$ cat src/rtl/keycode_pkg.sv
// Shared HID keycode constants, decoder FSM states and the event record
// passed from the keycode filter into the event FIFO.
package keycode_pkg;

   localparam logic [7:0] KC_NONE  = 8'h00;
   localparam logic [7:0] KC_W     = 8'h1A;
   localparam logic [7:0] KC_A     = 8'h04;
   localparam logic [7:0] KC_S     = 8'h16;
   localparam logic [7:0] KC_D     = 8'h07;
   localparam logic [7:0] KC_SPACE = 8'h2C;

   typedef enum logic [1:0] {
      S_FILTER,
      S_PUSH_REL,
      S_PUSH_PRS
   } state_t;

   typedef struct packed {
      logic [7:0] code;
      logic       press;
   } kc_event_t;

   // Held bitmap order is {space, D, S, A, W}.
   function automatic logic [4:0] held_decode(input logic [7:0] code);
      logic [4:0] h;
      h = '0;
      case (code)
         KC_W:     h = 5'b00001;
         KC_A:     h = 5'b00010;
         KC_S:     h = 5'b00100;
         KC_D:     h = 5'b01000;
         KC_SPACE: h = 5'b10000;
         default:  h = '0;
      endcase
      return h;
   endfunction

endpackage

$ cat src/rtl/keycode_event_fifo.sv
// First-word-fall-through event FIFO; a push while full succeeds only when
// a pop happens in the same cycle.
module keycode_event_fifo
   import keycode_pkg::*;
#(
   parameter int unsigned DEPTH = 4
) (
   input  logic      Clk,
   input  logic      Reset,
   input  logic      push,
   input  kc_event_t push_data,
   input  logic      pop,
   output kc_event_t head,
   output logic      empty,
   output logic      full
);

   localparam int unsigned AW = $clog2(DEPTH);

   logic [AW:0] wr_ptr_q, wr_ptr_d;
   logic [AW:0] rd_ptr_q, rd_ptr_d;
   kc_event_t   mem_q [DEPTH];
   kc_event_t   mem_d [DEPTH];
   logic        do_push;
   logic        do_pop;

   assign empty   = (wr_ptr_q == rd_ptr_q);
   assign full    = (wr_ptr_q[AW] != rd_ptr_q[AW]) &&
                    (wr_ptr_q[AW-1:0] == rd_ptr_q[AW-1:0]);
   assign do_pop  = pop && !empty;
   assign do_push = push && (!full || do_pop);
   assign head    = empty ? '0 : mem_q[rd_ptr_q[AW-1:0]];

   always_comb begin
      mem_d    = mem_q;
      wr_ptr_d = wr_ptr_q;
      rd_ptr_d = rd_ptr_q;
      if (do_push) begin
         mem_d[wr_ptr_q[AW-1:0]] = push_data;
         wr_ptr_d                = wr_ptr_q + (AW+1)'(1);
      end
      if (do_pop) begin
         rd_ptr_d = rd_ptr_q + (AW+1)'(1);
      end
   end

   always_ff @(posedge Clk) begin
      if (Reset) begin
         wr_ptr_q <= '0;
         rd_ptr_q <= '0;
         for (int unsigned i = 0; i < DEPTH; i++) begin
            mem_q[i] <= '0;
         end
      end else begin
         wr_ptr_q <= wr_ptr_d;
         rd_ptr_q <= rd_ptr_d;
         mem_q    <= mem_d;
      end
   end

endmodule

$ cat src/rtl/keycode_event_decoder.sv
// Debounces the SoC keycode PIO and turns each stable change into
// release/press events, plus a live held-key bitmap for movement and fire.
module keycode_event_decoder
   import keycode_pkg::*;
#(
   parameter int unsigned STABLE_CYCLES = 1000,
   parameter int unsigned FIFO_DEPTH    = 4
) (
   input  logic       Clk,
   input  logic       Reset,
   input  logic [7:0] keycode,
   output logic       ev_valid,
   input  logic       ev_ready,
   output logic [7:0] ev_code,
   output logic       ev_press,
   output logic [4:0] held,
   output logic       overflow
);

   localparam int unsigned   CW      = $clog2(STABLE_CYCLES);
   localparam logic [CW-1:0] CNT_MAX = CW'(STABLE_CYCLES - 1);

   logic [7:0]    kc_q, kc_d;
   logic [7:0]    cand_q, cand_d;
   logic [CW-1:0] cnt_q, cnt_d;
   logic [7:0]    stable_q, stable_d;
   logic [7:0]    old_q, old_d;
   logic [4:0]    held_q, held_d;
   logic          overflow_q, overflow_d;
   state_t        state_q, state_d;

   logic          accept;
   logic          push;
   logic          pop;
   kc_event_t     push_ev;
   kc_event_t     head_ev;
   logic          fifo_empty;
   logic          fifo_full;

   assign ev_valid = !fifo_empty;
   assign pop      = ev_valid && ev_ready;
   assign ev_code  = head_ev.code;
   assign ev_press = head_ev.press;
   assign held     = held_q;
   assign overflow = overflow_q;

   // Accept also requires the sample to still match, so a value must persist
   // for more than STABLE_CYCLES input cycles to be taken.
   assign accept = (state_q == S_FILTER) && (cnt_q == CNT_MAX) &&
                   (kc_q == cand_q) && (cand_q != stable_q);

   always_comb begin
      kc_d       = keycode;
      cand_d     = cand_q;
      cnt_d      = cnt_q;
      stable_d   = stable_q;
      old_d      = old_q;
      held_d     = held_q;
      overflow_d = overflow_q;
      state_d    = state_q;
      push       = 1'b0;
      push_ev    = '0;

      if (kc_q != cand_q) begin
         cand_d = kc_q;
         cnt_d  = '0;
      end else if (cnt_q != CNT_MAX) begin
         cnt_d = cnt_q + CW'(1);
      end

      case (state_q)
         S_FILTER: begin
            if (accept) begin
               stable_d = cand_q;
               old_d    = stable_q;
               held_d   = held_decode(cand_q);
               state_d  = (stable_q != KC_NONE) ? S_PUSH_REL : S_PUSH_PRS;
            end
         end
         S_PUSH_REL: begin
            push          = 1'b1;
            push_ev.code  = old_q;
            push_ev.press = 1'b0;
            state_d       = (stable_q != KC_NONE) ? S_PUSH_PRS : S_FILTER;
         end
         S_PUSH_PRS: begin
            push          = 1'b1;
            push_ev.code  = stable_q;
            push_ev.press = 1'b1;
            state_d       = S_FILTER;
         end
         default: state_d = S_FILTER;
      endcase

      if (push && fifo_full && !pop) begin
         overflow_d = 1'b1;
      end
   end

   always_ff @(posedge Clk) begin
      if (Reset) begin
         kc_q       <= '0;
         cand_q     <= '0;
         cnt_q      <= '0;
         stable_q   <= '0;
         old_q      <= '0;
         held_q     <= '0;
         overflow_q <= 1'b0;
         state_q    <= S_FILTER;
      end else begin
         kc_q       <= kc_d;
         cand_q     <= cand_d;
         cnt_q      <= cnt_d;
         stable_q   <= stable_d;
         old_q      <= old_d;
         held_q     <= held_d;
         overflow_q <= overflow_d;
         state_q    <= state_d;
      end
   end

   keycode_event_fifo #(
      .DEPTH (FIFO_DEPTH)
   ) u_fifo (
      .Clk       (Clk),
      .Reset     (Reset),
      .push      (push),
      .push_data (push_ev),
      .pop       (pop),
      .head      (head_ev),
      .empty     (fifo_empty),
      .full      (fifo_full)
   );

endmodule
$ cat config.mk
export PLATFORM = asap7
export DESIGN_NAME = keycode_event_decoder
export DESIGN_NICKNAME = d
export VERILOG_FILES = /design/src/rtl/keycode_pkg.sv /design/src/rtl/keycode_event_fifo.sv /design/src/rtl/keycode_event_decoder.sv
export SDC_FILE = /design/constraint.sdc
export NUM_CORES = 1
export LEC_CHECK = 0
export BUFFER_PORTS_ARGS = -buffer_cell BUFx4_ASAP7_75t_R
export CAP_MARGIN = 5
export CORE_MARGIN = 2
export CORE_UTILIZATION = 52
export CORNER = BC
export CTS_CLUSTER_DIAMETER = 10
export DETAILED_ROUTE_END_ITERATION = 10
export PLACE_DENSITY = 0.72
export SETUP_SLACK_MARGIN = 50.0
export SYNTH_ARGS = -nofsm -noshare
export SYNTH_HDL_FRONTEND = slang
export SYNTH_HIERARCHICAL = 1
export SYNTH_MINIMUM_KEEP_SIZE = 0
export SYNTH_SLANG_ARGS = --single-unit
$ cat constraint.sdc
# times in ps, capacitances in fF
create_clock -name Clk -period 390 [get_ports Clk]
set_input_delay 39 -clock Clk [delete_from_list [all_inputs] [get_ports Clk]]
set_output_delay 39 -clock Clk [all_outputs]
set_load 1 [all_outputs]
# ---- Word level (Yosys, flattened, before mapping)
# Cells that the tools add are included.
dict set report classes {
  addsub 3
  reduce_logical 19
  n_bitwise 2
  mux 14
  eq_ne 16
  magnitude_cmp 3
}
# op n
set op_table {}
lappend op_table {{bitwise mux 36 bit} 1}
lappend op_table {{two-way mux 9 bit} 4}
lappend op_table {{case mux 5 bit (5 select lines)} 1}
lappend op_table {{binary-select mux 9 bit (select 2 bit)} 1}
lappend op_table {{demux 9 bit (select 2 bit)} 1}
lappend op_table {{case mux 9 bit (2 select lines)} 1}
lappend op_table {{== test 8 x 3 -> 1 bit (second input constant)} 2}
lappend op_table {{== test 8 x 5 -> 1 bit (second input constant)} 2}
lappend op_table {{!= test 8 bit} 2}
lappend op_table {{adder 10 x 1 -> 10 bit (second input constant)} 1}
lappend op_table {{== test 10 bit (second input constant)} 1}
lappend op_table {{logical AND 1 bit} 10}
lappend op_table {{!= test 10 bit (second input constant)} 1}
lappend op_table {{== test 8 x 6 -> 1 bit (second input constant)} 1}
lappend op_table {{== test 8 bit} 1}
lappend op_table {{nonzero test 8 bit} 1}
lappend op_table {{adder 3 x 1 -> 3 bit (second input constant)} 2}
lappend op_table {{>= comparator 3 bit (second input constant)} 2}
lappend op_table {{two-way mux 2 bit} 3}
lappend op_table {{inverter 2 -> 3 bit} 2}
lappend op_table {{case mux 2 bit (2 select lines)} 1}
lappend op_table {{OR reduction 2 bit} 2}
lappend op_table {{== test 3 bit} 1}
lappend op_table {{zero test 1 bit} 3}
lappend op_table {{10 further kinds} 10}
dict set report word_totals {
  register_bits 92
  out_inout_bits 16
  inputBits 11
  wordCells 75
}

# ---- Logic depth before layout (Yosys ltp)
# Gate-level depths: netlist of run 1.
dict set report depth {
  ltp_word 6
  depth_mapped 12
  mapped_depth_nobuf 9
}

# ---- Modules after synthesis
# Netlist of run 1, hierarchy kept.
# mod seq_area_each_um2 cells_each n_inst area_per_inst_um2
set by_module_without_submodules {}
lappend by_module_without_submodules {keycode_event_decoder 14.580 236 1 33.272}
lappend by_module_without_submodules {keycode_event_fifo 12.247 254 1 32.120}

# ---- Worst setup path before layout of run 1
# Ideal clock, no wire load.
dict set report synth_path {
  path_type {flip-flop to flip-flop}
  from {reg u_fifo.rd_ptr_q[2]}
  to {reg u_fifo/mem_q[18] in the netlist's numbering}
  stages_incl_launch_ff 12
  path_slack_ps 135.0
  t_required_ps 379.9
  synth_period_minus_slack_ps 255.0
  arrival_ps 244.9
  setup_ps 10.1
  path_buffers 2
  cell_sequence {DFFHQNx1 > XOR2x2 > OR3x1 > INVx1 > INVx1 > AND2x2 > INVx1 > AND4x2 > BUFx6f > BUFx6f > OAI21x1 > OA211x2}
}
dict set report synth_via {
  elab_chain_cells 6
  elab_cells_between_ends 9
  cone_classes {2 x eq/ne; 7 x reduce/logical}
}
# element line_no
set synth_lines {}
lappend synth_lines {{start: declaration} keycode_event_fifo.sv:21} ;# logic [AW:0] rd_ptr_q, rd_ptr_d;
lappend synth_lines {{start signal: assignment} keycode_event_fifo.sv:56} ;# rd_ptr_q <= rd_ptr_d;
lappend synth_lines {{== test 3 bit} keycode_event_fifo.sv:27} ;# assign empty = (wr_ptr_q == rd_ptr_q);
lappend synth_lines {{net fifo_empty} keycode_event_decoder.sv:37} ;# logic fifo_empty;
lappend synth_lines {{zero test 1 bit} keycode_event_decoder.sv:40} ;# assign ev_valid = !fifo_empty;
lappend synth_lines {{net ev_valid} keycode_event_decoder.sv:12} ;# output logic ev_valid,
lappend synth_lines {{logical AND 1 bit} keycode_event_decoder.sv:41} ;# assign pop = ev_valid && ev_ready;
lappend synth_lines {{net pop} keycode_event_decoder.sv:34} ;# logic pop;
lappend synth_lines {{logical AND 1 bit} keycode_event_fifo.sv:30} ;# assign do_pop = pop && !empty;
lappend synth_lines {{logical OR 1 bit} keycode_event_fifo.sv:31} ;# assign do_push = push && (!full || do_pop);
lappend synth_lines {{logical AND 1 bit} keycode_event_fifo.sv:31}
lappend synth_lines {{end signal: assignment} keycode_event_fifo.sv:57} ;# mem_q <= mem_d;
lappend synth_lines {{end: declaration} keycode_event_fifo.sv:22} ;# kc_event_t mem_q [DEPTH];
# The timed path passes the listed nets, and every way through them passes these cells.
# A chain may end at the register's enable or synchronous reset.

# ---- Worst setup path in the final report of run 1
dict set report layout_path {
  from {reg u_fifo.wr_ptr_q[0]}
  to {reg u_fifo/mem_q[18] in the netlist's numbering}
}
dict set report layout_via {
  elab_chain_cells 6
  elab_cells_between_ends 16
  cone_classes {2 x order compare; 2 x eq/ne; 3 x mux; 1 x bitwise; 8 x reduce/logical}
}
# element line_no
set layout_lines {}
lappend layout_lines {{start: declaration} keycode_event_fifo.sv:20} ;# logic [AW:0] wr_ptr_q, wr_ptr_d;
lappend layout_lines {{start signal: assignment} keycode_event_fifo.sv:55} ;# wr_ptr_q <= wr_ptr_d;
lappend layout_lines {{== test 3 bit} keycode_event_fifo.sv:27}
lappend layout_lines {{net fifo_empty} keycode_event_decoder.sv:37}
lappend layout_lines {{zero test 1 bit} keycode_event_decoder.sv:40}
lappend layout_lines {{logical AND 1 bit} keycode_event_decoder.sv:41}
lappend layout_lines {{net pop} keycode_event_decoder.sv:34}
lappend layout_lines {{logical AND 1 bit} keycode_event_fifo.sv:30}
lappend layout_lines {{logical OR 1 bit} keycode_event_fifo.sv:31}
lappend layout_lines {{logical AND 1 bit} keycode_event_fifo.sv:31}
# The timed path passes the listed nets, and every way through them passes these cells.

==> flow_summary.json, run 1 <==
{
  "outcome": "finished, final reports clean",
  "clk_pin_slew_ps": 19,
  "worst_path_dominant_cell_family": "simple AND/OR/NAND/NOR gates",
  "viasPerCell": 7.43,
  "final-seq-area_sq_um": 26.8,
  "synth_compound_area_share_pct": 26.4,
  "portBuffers": 26,
  "final_cell_mix": "DFFHQNx1, OA211x2, INVx1",
  "post-dp-hpwl_um": 816,
  "fp.dieW_um": 15.2,
  "ys.warnings.count": 33,
  "arrival_ps": 350,
  "coreArea_sq_um": 120,
  "syn_to_final_growth_pct": 5.95,
  "track_usage_pct": 6.10,
  "cts_hold_buf": 0,
  "crit_chain": "XOR2x1 > OR3x1 > INVx1 > INVx1 > AND2x2 > INVx1 > AND4x2 > OR2x2 > OA211x2",
  "crit_top_cell": "INVx1",
  "slowest_stage": "DFFHQNx1",
  "hp-class": "input port to flop",
  "ant_nets": 0,
  "drc": 0,
  "synthSimpleGateAreaFrac_pct": 17.2,
  "top_layer": "M5",
  "cts_tree": "done",
  "wl_m2_um": 468,
  "dr.pass1.iters": 3,
  "fin_skew_ps": 3.47,
  "dp_slack_ps": 82.5,
  "routed_wl_um": 1150,
  "fin_ws_ps": 79.9,
  "synth_comb_area_leader": "compound AO/OA/AOI/OAI gates",
  "syn_nets": 501,
  "diodes": 0,
  "required_ps": 429,
  "criticalPathCategory": "flop to flop",
  "critPathCaptureType": "flop",
  "dieArea_sq_um": 231,
  "clk_latency_ps": 48,
  "dpl_cell_area_sq_um": 67.4,
  "synth.distinct_cells": 31,
  "htreeDepth": 3,
  "cts-root-buf": "BUFx4",
  "critPathMaxStageDelay_ps": 72,
  "syn_inst": 490,
  "grt_max_degree": 40,
  "slew_headroom_pct": 49.7,
  "dr_wl_m3_um": 564,
  "syn_avg_cell_area_sq_um": 0.133,
  "final_cell_area_sq_um": 69.3,
  "dr_total_vias": 4310,
  "layout-drive-gt1-share_pct": 35.8,
  "maxCapViolations": 0,
  "grt_pass1_wl_um": 1860,
  "setup_violations": 0,
  "num-fill-cells": 630,
  "rsz0062_at_grt": "false",
  "grt_pass1_vias": 3909,
  "finalSetupTns_ps": 0,
  "gp_congestion": 0.540,
  "min_period_over_period_pct": 79.5,
  "hold_violations": 0,
  "post-cts-setup-buffers": 0,
  "seq_area_frac_synth_pct": 41.0,
  "tightestPinTransition_ps": 161,
  "rows": 40,
  "initial_core_util_pct": 54.4,
  "power.leakage_nw": 46.9,
  "cts.sinks": 92,
  "holdWs_ps": 5.89,
  "synth-adder-area-share_pct": 0,
  "irDropWorstVdd_v": 0.00447,
  "start_kind": "flop",
  "synth_area_sq_um": 65.4,
  "avgRoutedWirePerCell_um": 1.98,
  "slew_viol_final": 0,
  "period_needed_ps": 310,
  "final_common_cell": "DFFHQNx1",
  "synth-seq-cells": 92,
  "post_cts_resized": 0,
  "cts_made_buffers": 9,
  "clockBufferDepth": 2,
  "path_max_fanout": 20,
  "final_util_pct": 57.7,
  "die_h_um": 15.2,
  "drt_iter0_markers": 145,
  "timing.critical_path.buf_inv": 3,
  "synth_xor_area_share_pct": 5.93,
  "m4WireLength_um": 77,
  "nNetsFinal": 508,
  "multiInputGateArea_sq_um": 32.4,
  "gr-total-overflow": 0,
  "io_pins": 27,
  "p_per_area_nw_per_um2": 8910,
  "fmaxAchievable_mhz": 3220
}
==> layout make-up <==
type | count | share of cell area, %
clock buffers | 14 | 2.67
inverters | 68 | 4.29
multi-input cells | 297 | 46.7
flip-flops and latches | 92 | 38.7
well taps | 80 | 3.37
repair buffers | 29 | 4.21
==> cells in the mapped netlist <==
cell type,number,area share [%]
BUFx12f,1,0.40
OR3x1,18,2.4
OR4x1,11,1.7
OR2x2,4,0.54
NAND2x1,29,3.9
AND4x1,8,1.2
INVx1,68,4.5
AO211x2,1,0.36
AND2x2,12,1.6
XOR2x1,2,0.54
BUFx3,7,0.94
AO21x2,1,0.16
XOR2x2,11,2.7
NOR2x2,1,0.22
AO21x1,26,3.5
AND5x1,2,0.36
AOI211x1,7,1.9
OAI22x1,8,1.8
DFFHQNx1,92,41
BUFx6f,7,1.6
OA21x2,23,3.6
AND4x2,1,0.18
OAI21x1,12,2.1
OA211x2,70,12
XNOR2x2,11,2.7
BUFx2,18,2.0
AOI21x1,3,0.54
AND3x1,19,2.5
OR4x2,1,0.18
NOR2x1,12,1.6
OR5x1,4,0.71
==> through the flow <==
step | std cells | power, W
after detailed placement | 566 | 0.000398
after global routing | 580 | 0.000629
after floorplan | 490 | 0.000394
after CTS | 580 | 0.000619
final | 580 | 0.000617
after global placement | 566 | 0.000398
==> registers in the layout, summed over array words and instances (netlist names) <==
| signal | flops |
|---|---|
| cnt_q | 10 |
| u_fifo/wr_ptr_q | 3 |
| u_fifo/mem_q | 36 |
| u_fifo/rd_ptr_q | 3 |
| state_q | 2 |
| old_q | 8 |
| kc_q | 8 |
| stable_q | 8 |
| cand_q | 8 |
| overflow | 1 |
| held | 5 |
==> where the power goes <==
| group | total, W | leakage [nW] | switching [W] | internal, W |
|---|---|---|---|---|
| clock network | 0.000233 | 1.54 | 0.000114 | 0.000119 |
| logic | 0.0000246 | 30.2 | 0.0000118 | 0.0000127 |
| registers | 0.000360 | 15.1 | 0.00000403 | 0.000356 |
| total | 0.000617 | 46.9 | 0.000130 | 0.000488 |
==> path summary, 6_finish.rpt <==
path	slack, ps	startpoint	endpoint	cells after the start
min reg2reg	40	kc_q[4]$_SDFF_PP0_	cand_q[4]$_SDFFE_PP0P_	1
min	6	keycode[6]	kc_q[6]$_SDFF_PP0_	2
max reg2reg	80	u_fifo/wr_ptr_q[0]$_SDFFE_PP0P_	u_fifo/mem_q[18]$_SDFFE_PP0P_	9
max	80	u_fifo/wr_ptr_q[0]$_SDFFE_PP0P_	u_fifo/mem_q[18]$_SDFFE_PP0P_	9
==> cell families (layout without fill, tap and decap cells) <==
kind of cell | after synthesis | count (layout)
AO/OA/AOI/OAI | 151 | 151
XOR/XNOR | 24 | 24
buffers and inverters | 101 | 111
flip-flops | 92 | 92
AND/OR/NAND/NOR | 122 | 122
==> routing by layer <==
metal | global-route usage (%) | vias to the layer above
M7 | 0 | -
M6 | 0 | 0
M5 | 2.03 | 0
M4 | 1.71 | 26
M3 | 12.2 | 188
M2 | 13.7 | 2382
M1 | - | 1714
Power figures use the tool's default switching activity.
==> run 2: changes to the inputs <==
--- a/config.mk
+++ b/config.mk
@@ -5,6 +5,7 @@
 export SDC_FILE = /design/constraint.sdc
 export NUM_CORES = 1
 export LEC_CHECK = 0
+export ABC_AREA = 1
 export BUFFER_PORTS_ARGS = -buffer_cell BUFx4_ASAP7_75t_R
 export CAP_MARGIN = 5
 export CORE_MARGIN = 2
@@ -12,7 +13,7 @@
 export CORNER = BC
 export CTS_CLUSTER_DIAMETER = 10
 export DETAILED_ROUTE_END_ITERATION = 10
-export PLACE_DENSITY = 0.72
+export PLACE_DENSITY = 0.74
 export SETUP_SLACK_MARGIN = 50.0
 export SYNTH_ARGS = -nofsm -noshare
 export SYNTH_HDL_FRONTEND = slang
==> constraint.sdc (replaced) <==
# times in ps, capacitances in fF
create_clock -name Clk -period 270 [get_ports Clk]
set_input_delay 27 -clock Clk [delete_from_list [all_inputs] [get_ports Clk]]
set_output_delay 27 -clock Clk [all_outputs]
set_load 1 [all_outputs]
==> run 2 against run 1 <==
  * Synthesized cell count up 28%
  * Final cell count up 30%
  * Sequential share of layout area down 9.3 points
  * Via count up 19%
  * Clock power up 94%
  * First-iteration DRC count down 16%
  * Sequential power up 44%
  * Register-to-register slack worse by 33 ps
  * Non-clock buffer count up 36
  * Area after synthesis up 26%
  * Largest cell class unchanged
  * Highest routed layer unchanged
==> flow_summary.json, run 2 <==
{
  "finalSetupTns_ps": 0,
  "nNetsFinal": 667,
  "grt_pass1_vias": 4813,
  "slew_viol_final": 0,
  "maxCapViolations": 0,
  "dr_wl_m3_um": 731,
  "synth_top_area_share_pct": 32.5,
  "coreArea_sq_um": 156,
  "critPathMaxStageDelay_ps": 47,
  "cts-root-buf": "BUFx4",
  "r2r_start": "u_fifo/wr_ptr_q[2]$_SDFFE_PP0P_",
  "rows": 46,
  "hold_violations": 0,
  "dp_slack_ps": 30.0,
  "start_kind": "flop",
  "htreeDepth": 3,
  "synth-seq-cells": 92,
  "cts_tree": "done",
  "required_ps": 243,
  "largest_register_ffs": 36,
  "fp.dieW_um": 16.6,
  "irDropWorstVdd_v": 0.00482,
  "final_cell_mix": "INVx1, DFFHQNx1, OAI21x1, AOI21x1, NAND3x1",
  "synthTopCellsByArea": "DFFHQNx1, NAND3x1, AOI21x1",
  "cts_made_buffers": 9,
  "slew_headroom_pct": 68.1,
  "viasPerCell": 6.78,
  "p_per_area_nw_per_um2": 11600,
  "syn_nets": 636,
  "hp-class": "input port to flop",
  "slowest_stage": "DFFHQNx2",
  "seq_area_frac_synth_pct": 32.5,
  "drc": 0,
  "fin_skew_ps": 3.73,
  "dpl_cell_area_sq_um": 85.3,
  "gr-total-overflow": 0,
  "diodes": 0,
  "post-dp-hpwl_um": 1010,
  "period_needed_ps": 227,
  "grt_pass1_wl_um": 2300,
  "drt_iter0_markers": 122,
  "num-fill-cells": 738,
  "crit_path_start": "u_fifo/wr_ptr_q[1]$_SDFFE_PP0P_",
  "die_h_um": 16.6,
  "clk_pin_slew_ps": 22,
  "cts.sinks": 92,
  "timing.critical_path.buf_inv": 1,
  "synth.most_common_cell": "INVx1",
  "critPathCaptureType": "output pin",
  "clockBufferDepth": 2,
  "fmaxAchievable_mhz": 4410,
  "largestRegisters": "u_fifo/mem_q: 36 flops, cnt_q: 10 flops",
  "fin_ws_ps": 43.2,
  "regMostFlops": "u_fifo/mem_q",
  "arrival_ps": 200,
  "routed_wl_um": 1410,
  "hold_start": "keycode[2]",
  "gp_congestion": 0.553,
  "syn_to_final_growth_pct": 10.7,
  "power.leakage_nw": 60.9,
  "m4WireLength_um": 112,
  "ys.warnings.count": 33,
  "avgRoutedWirePerCell_um": 1.88,
  "dieArea_sq_um": 275,
  "outcome": "finished, final reports clean",
  "portBuffers": 26,
  "dr.pass1.iters": 3,
  "setup_violations": 0,
  "final_util_pct": 58.7,
  "async_reset_ff_share_pct": 0,
  "crit_chain": "XOR2x2 > NOR2x2 > NAND2x2 > OA21x2 > BUFx6f",
  "grt_max_degree": 42,
  "layout-drive-gt1-share_pct": 27.5,
  "min_period_over_period_pct": 84.0,
  "dr_total_vias": 5109,
  "syn_avg_cell_area_sq_um": 0.132,
  "wl_m2_um": 546,
  "initial_core_util_pct": 53.0,
  "track_usage_pct": 6.28,
  "syn_inst": 625,
  "worst_path_dominant_cell_family": "flip-flops",
  "criticalPathCategory": "flop to output pin",
  "synth.distinct_cells": 31,
  "synth_ff_type": "DFFHQNx1",
  "io_pins": 27,
  "clk_latency_ps": 50,
  "holdWs_ps": 3.47,
  "final_common_cell": "INVx1",
  "ant_nets": 0,
  "tightestPinTransition_ps": 102,
  "synth_commonest_cells": "INVx1, DFFHQNx1, AOI21x1, OAI21x1, NAND3x1",
  "rsz0062_at_grt": "true",
  "final_cell_area_sq_um": 91.3,
  "path_max_fanout": 5,
  "synth_area_sq_um": 82.5,
  "yosysTopAreaCell": "DFFHQNx1"
}
run 2: changes by cell type after synthesis, moves of 9 or more:
cell / before / now
OA211x2: 70 / 1
NAND3x1: 0 / 61
AOI21x1: 3 / 62
OAI21x1: 12 / 62
NOR2x1: 12 / 41
INVx1: 68 / 95
AO21x1: 26 / 5
OR3x1: 18 / 0
AO22x1: 0 / 17
BUFx2: 18 / 29
AND3x1: 19 / 10
OA21x2: 23 / 32
OR4x1: 11 / 2
run 2: power by group:
group,switching (W),leakage (nW),total [W],internal [W]
logic,0.0000491,43.2,0.0000824,0.0000333
clock network,0.000187,2.47,0.000452,0.000265
registers,0.00000733,15.3,0.000520,0.000513
run 2: path summary, 6_finish.rpt:
kind,slack [ps],to,cells after the start
hold / removal,3,kc_q[2]$_SDFF_PP0_,3
setup reg to reg,47,u_fifo/wr_ptr_q[0]$_SDFFE_PP0P_,8
setup / recovery,43,ev_code[4],5
hold reg to reg,40,cand_q[6]$_SDFFE_PP0P_,1
run 2: final cells by class:
class,instances,area [sq um],area share [%]
clock buffers,15,2.61,2.86
clock inverters,1,0.117,0.128
inverters,98,4.40,4.82
multi-input cells,390,47.7,52.3
flip-flops and latches,92,26.9,29.4
well taps,92,2.68,2.94
repair buffers,65,6.90,7.55
run 2: logic make-up (layout without fill, tap and decap cells):
logic type | count (synthesis) | in the layout | share of synthesized area (%)
DFF | 92 | 92 | 32.5
buffers and inverters | 144 | 179 | 10.3
xor gates and xnor gates | 33 | 33 | 6.52
and+or+nand+nor | 177 | 178 | 25.8
AOI/OAI and AO/OA | 179 | 179 | 24.9
run 2: timing repair:
action,4_1_cts,5_1_grt
gates cloned,1,0
hold buffers,8,0
hold endpoints to repair,8,0
endpoints found under the setup margin,49,61
setup buffers,6,9
pin swaps,5,7
resized for setup,30,8
run 2: layer usage:
metal  share of wire [%]  track usage [%]  vias up
M4                   7.9             1.78       32
M2                    39             14.0     2809
M7                     0                0        -
M1                     -                -     2068
M5                   1.6             1.40        0
M6                     0                0        0
M3                    52             13.0      200
run 2: tightest hold or removal path, delay by kind of cell:
family / cells / cell delay (ps)
buffers and inverters: 2 / 27
and+or+nand+nor: 1 / 13
run 2: stage by stage:
| step | total power, W | instances |
|---|---|---|
| after floorplan | 0.000614 | 625 |
| after global placement | 0.000620 | 713 |
| after detailed placement | 0.000621 | 713 |
| after CTS | 0.00106 | 744 |
| after global routing | 0.00108 | 753 |
| final | 0.00105 | 753 |
==> run 3: changes to the inputs <==
==> constraint.sdc (replaced) <==
# times in ps, capacitances in fF
create_clock -name Clk -period 206 [get_ports Clk]
set_input_delay 20.6 -clock Clk [delete_from_list [all_inputs] [get_ports Clk]]
set_output_delay 20.6 -clock Clk [all_outputs]
set_load 1 [all_outputs]
==> run 3 against run 2 <==
  * Global-route usage is 0.79 points higher
  * Register-to-register slack worse by 52 ps
  * Sequential power is 31% higher
  * Clock skew is 0.65 ps higher
  * Clock power hardly changed
  * Hold slack better by 4.7 ps
  * Total power is 22% higher
  * Count of clock-buffer cells in the layout is 5 lower
  * Routed wire length is 15% higher
  * Via count is 9.2% higher
  * Non-clock buffer count is 74 higher
  * The flow now finishes with violations (negative setup slack)
==> flow_summary.json, run 3 (same netlist as run 2, synthesis figures left out) <==
{
  "grt_pass1_wl_um": 2580,
  "drc": 0,
  "switchingPower_w": 0.000356,
  "rsz0062_at_grt": "true",
  "power.leakage_nw": 76.3,
  "clk_pin_slew_ps": 23,
  "slew_headroom_pct": 66.9,
  "dieArea_sq_um": 275,
  "nNetsFinal": 744,
  "irDropWorstVdd_v": 0.00463,
  "p_sw_share_pct": 27.7,
  "outcome": "finished with violations",
  "required_ps": 185,
  "dp_slack_ps": 6.99,
  "hold_violations": 0,
  "routed_wl_um": 1620,
  "period_needed_ps": 221,
  "largestRegisters": "u_fifo/mem_q: 36 flops, cnt_q: 10 flops",
  "arrival_ps": 200,
  "cts_tree": "done",
  "regMostFlops": "u_fifo/mem_q",
  "die_h_um": 16.6,
  "tightestPinTransition_ps": 106,
  "start_kind": "flop",
  "setup_violations": 43,
  "share_comb_of_total_power_pct": 11.5,
  "coreArea_sq_um": 156,
  "cts.sinks": 92,
  "syn_to_final_growth_pct": 24.0,
  "layout-drive-gt1-share_pct": 39.3,
  "clk_latency_ps": 51,
  "dr.pass1.iters": 4,
  "largest_register_ffs": 36,
  "fmaxAchievable_mhz": 4520,
  "gp_congestion": 0.546,
  "fin_skew_ps": 4.38,
  "maxCapViolations": 0,
  "hp-class": "input port to flop",
  "slew_viol_final": 0,
  "fin_ws_ps": -15.0,
  "diodes": 0,
  "rows": 46,
  "post-dp-hpwl_um": 1080,
  "grt_pass1_vias": 5256,
  "ant_nets": 0,
  "path_max_fanout": 5,
  "io_pins": 27,
  "portBuffers": 26,
  "pwr-share-seq_pct": 53.1,
  "htreeDepth": 3,
  "dr_total_vias": 5578,
  "drt_iter0_markers": 123,
  "criticalPathCategory": "flop to output pin",
  "p_clk_share_pct": 35.4,
  "finalSetupTns_ps": -221,
  "grt_max_degree": 47,
  "final_common_cell": "INVx1",
  "final_cell_mix": "INVx1, DFFHQNx1, OAI21x1, AOI21x1, BUFx3",
  "gr-total-overflow": 0,
  "clockBufferDepth": 2,
  "avgRoutedWirePerCell_um": 1.95,
  "violations": "negative setup slack",
  "cell_internal_pwr_w": 0.000929,
  "min_period_over_period_pct": 107,
  "track_usage_pct": 7.07,
  "fp.dieW_um": 16.6,
  "viasPerCell": 6.72,
  "cts_made_buffers": 9,
  "cts-root-buf": "BUFx4",
  "critPathCaptureType": "output pin",
  "initial_core_util_pct": 53.0,
  "p_per_area_nw_per_um2": 12600
}
## run 3: changes by cell type in the layout (fill, tap and decap cells not counted), moves of 9 or more
cell      previous run  this run
BUFx2                8        17
BUFx3               22        57
BUFx6f              13        39
DFFHQNx1            89        80
DFFHQNx2             3        12
NAND3x1             61        46
NAND3x2              1        16
## run 3: layer usage
| layer | share of wire (%) | GRT usage, % | vias up | routed length (um) |
|---|---|---|---|---|
| M5 | 2.0 | 1.93 | 0 | 33 |
| M7 | 0 | 0 | - | 0 |
| M2 | 40 | 15.7 | 3108 | 642 |
| M4 | 6.7 | 1.56 | 32 | 108 |
| M3 | 52 | 14.8 | 224 | 836 |
| M1 | - | - | 2214 | - |
| M6 | 0 | 0 | 0 | 0 |
## run 3: stage by stage
| step | area (sq um) | cells | total power, W | hold slack [ps] | util, % |
|---|---|---|---|---|---|
| after CTS | 99.8 | 821 | 0.00128 | 5.21 | 64.1 |
| after floorplan | 83.3 | 625 | 0.000808 | 22.8 | - |
| final | 102 | 830 | 0.00129 | 8.22 | 65.8 |
| after detailed placement | 88.3 | 736 | 0.000818 | 40.2 | 56.8 |
| after global routing | 102 | 830 | 0.00131 | 5.57 | 65.8 |
| after global placement | 88.3 | 736 | 0.000817 | 40.1 | 56.8 |
## run 3: area by class of cell
type                            instances  area, sq um
Fill cell                             728         53.3
Inverter                               98         4.45
Clock inverter                          6        0.539
Multi-Input combinational cell        393         50.4
Clock buffer                           10         1.36
Tap cell                               92         2.68
Sequential cell                        92         27.0
Timing Repair Buffer                  139         15.9
## run 3: timing repair
action / CTS / global route
setup buffers: 41 / 6
pin swaps: 57 / 38
gates cloned: 11 / 3
resized for setup: 91 / 24
hold buffers: 17 / 0
hold endpoints to repair: 18 / 0
endpoints found under the setup margin: 85 / 86
## run 3: worst paths after layout
kind                                   start                       endpoint  slack [ps]  cells after the start
max          u_fifo/rd_ptr_q[1]$_SDFFE_PP0P_                     ev_code[5]         -15                      6
min                               keycode[2]             kc_q[2]$_SDFF_PP0_           8                      4
max reg2reg  u_fifo/rd_ptr_q[0]$_SDFFE_PP0P_  u_fifo/mem_q[25]$_SDFFE_PP0P_          -5                     10
min reg2reg    u_fifo/mem_q[10]$_SDFFE_PP0P_  u_fifo/mem_q[10]$_SDFFE_PP0P_          43                      3
## run 3: power by group through the flow
stage	combinational [W]	clock, W	sequential [W]
after floorplan	0.000101	0	0.000707
after global placement	0.000107	0	0.000710
after detailed placement	0.000108	0	0.000710
after CTS	0.000139	0.000455	0.000682
after global routing	0.000152	0.000476	0.000683
final	0.000148	0.000455	0.000682
## run 3: critical path: stages (launching register included)
cell      delay [ps]
DFFHQNx1          45
XOR2x2            30
BUFx6f            13
NOR2x2            12
NAND2x2           15
OA21x2            20
BUFx6f            11
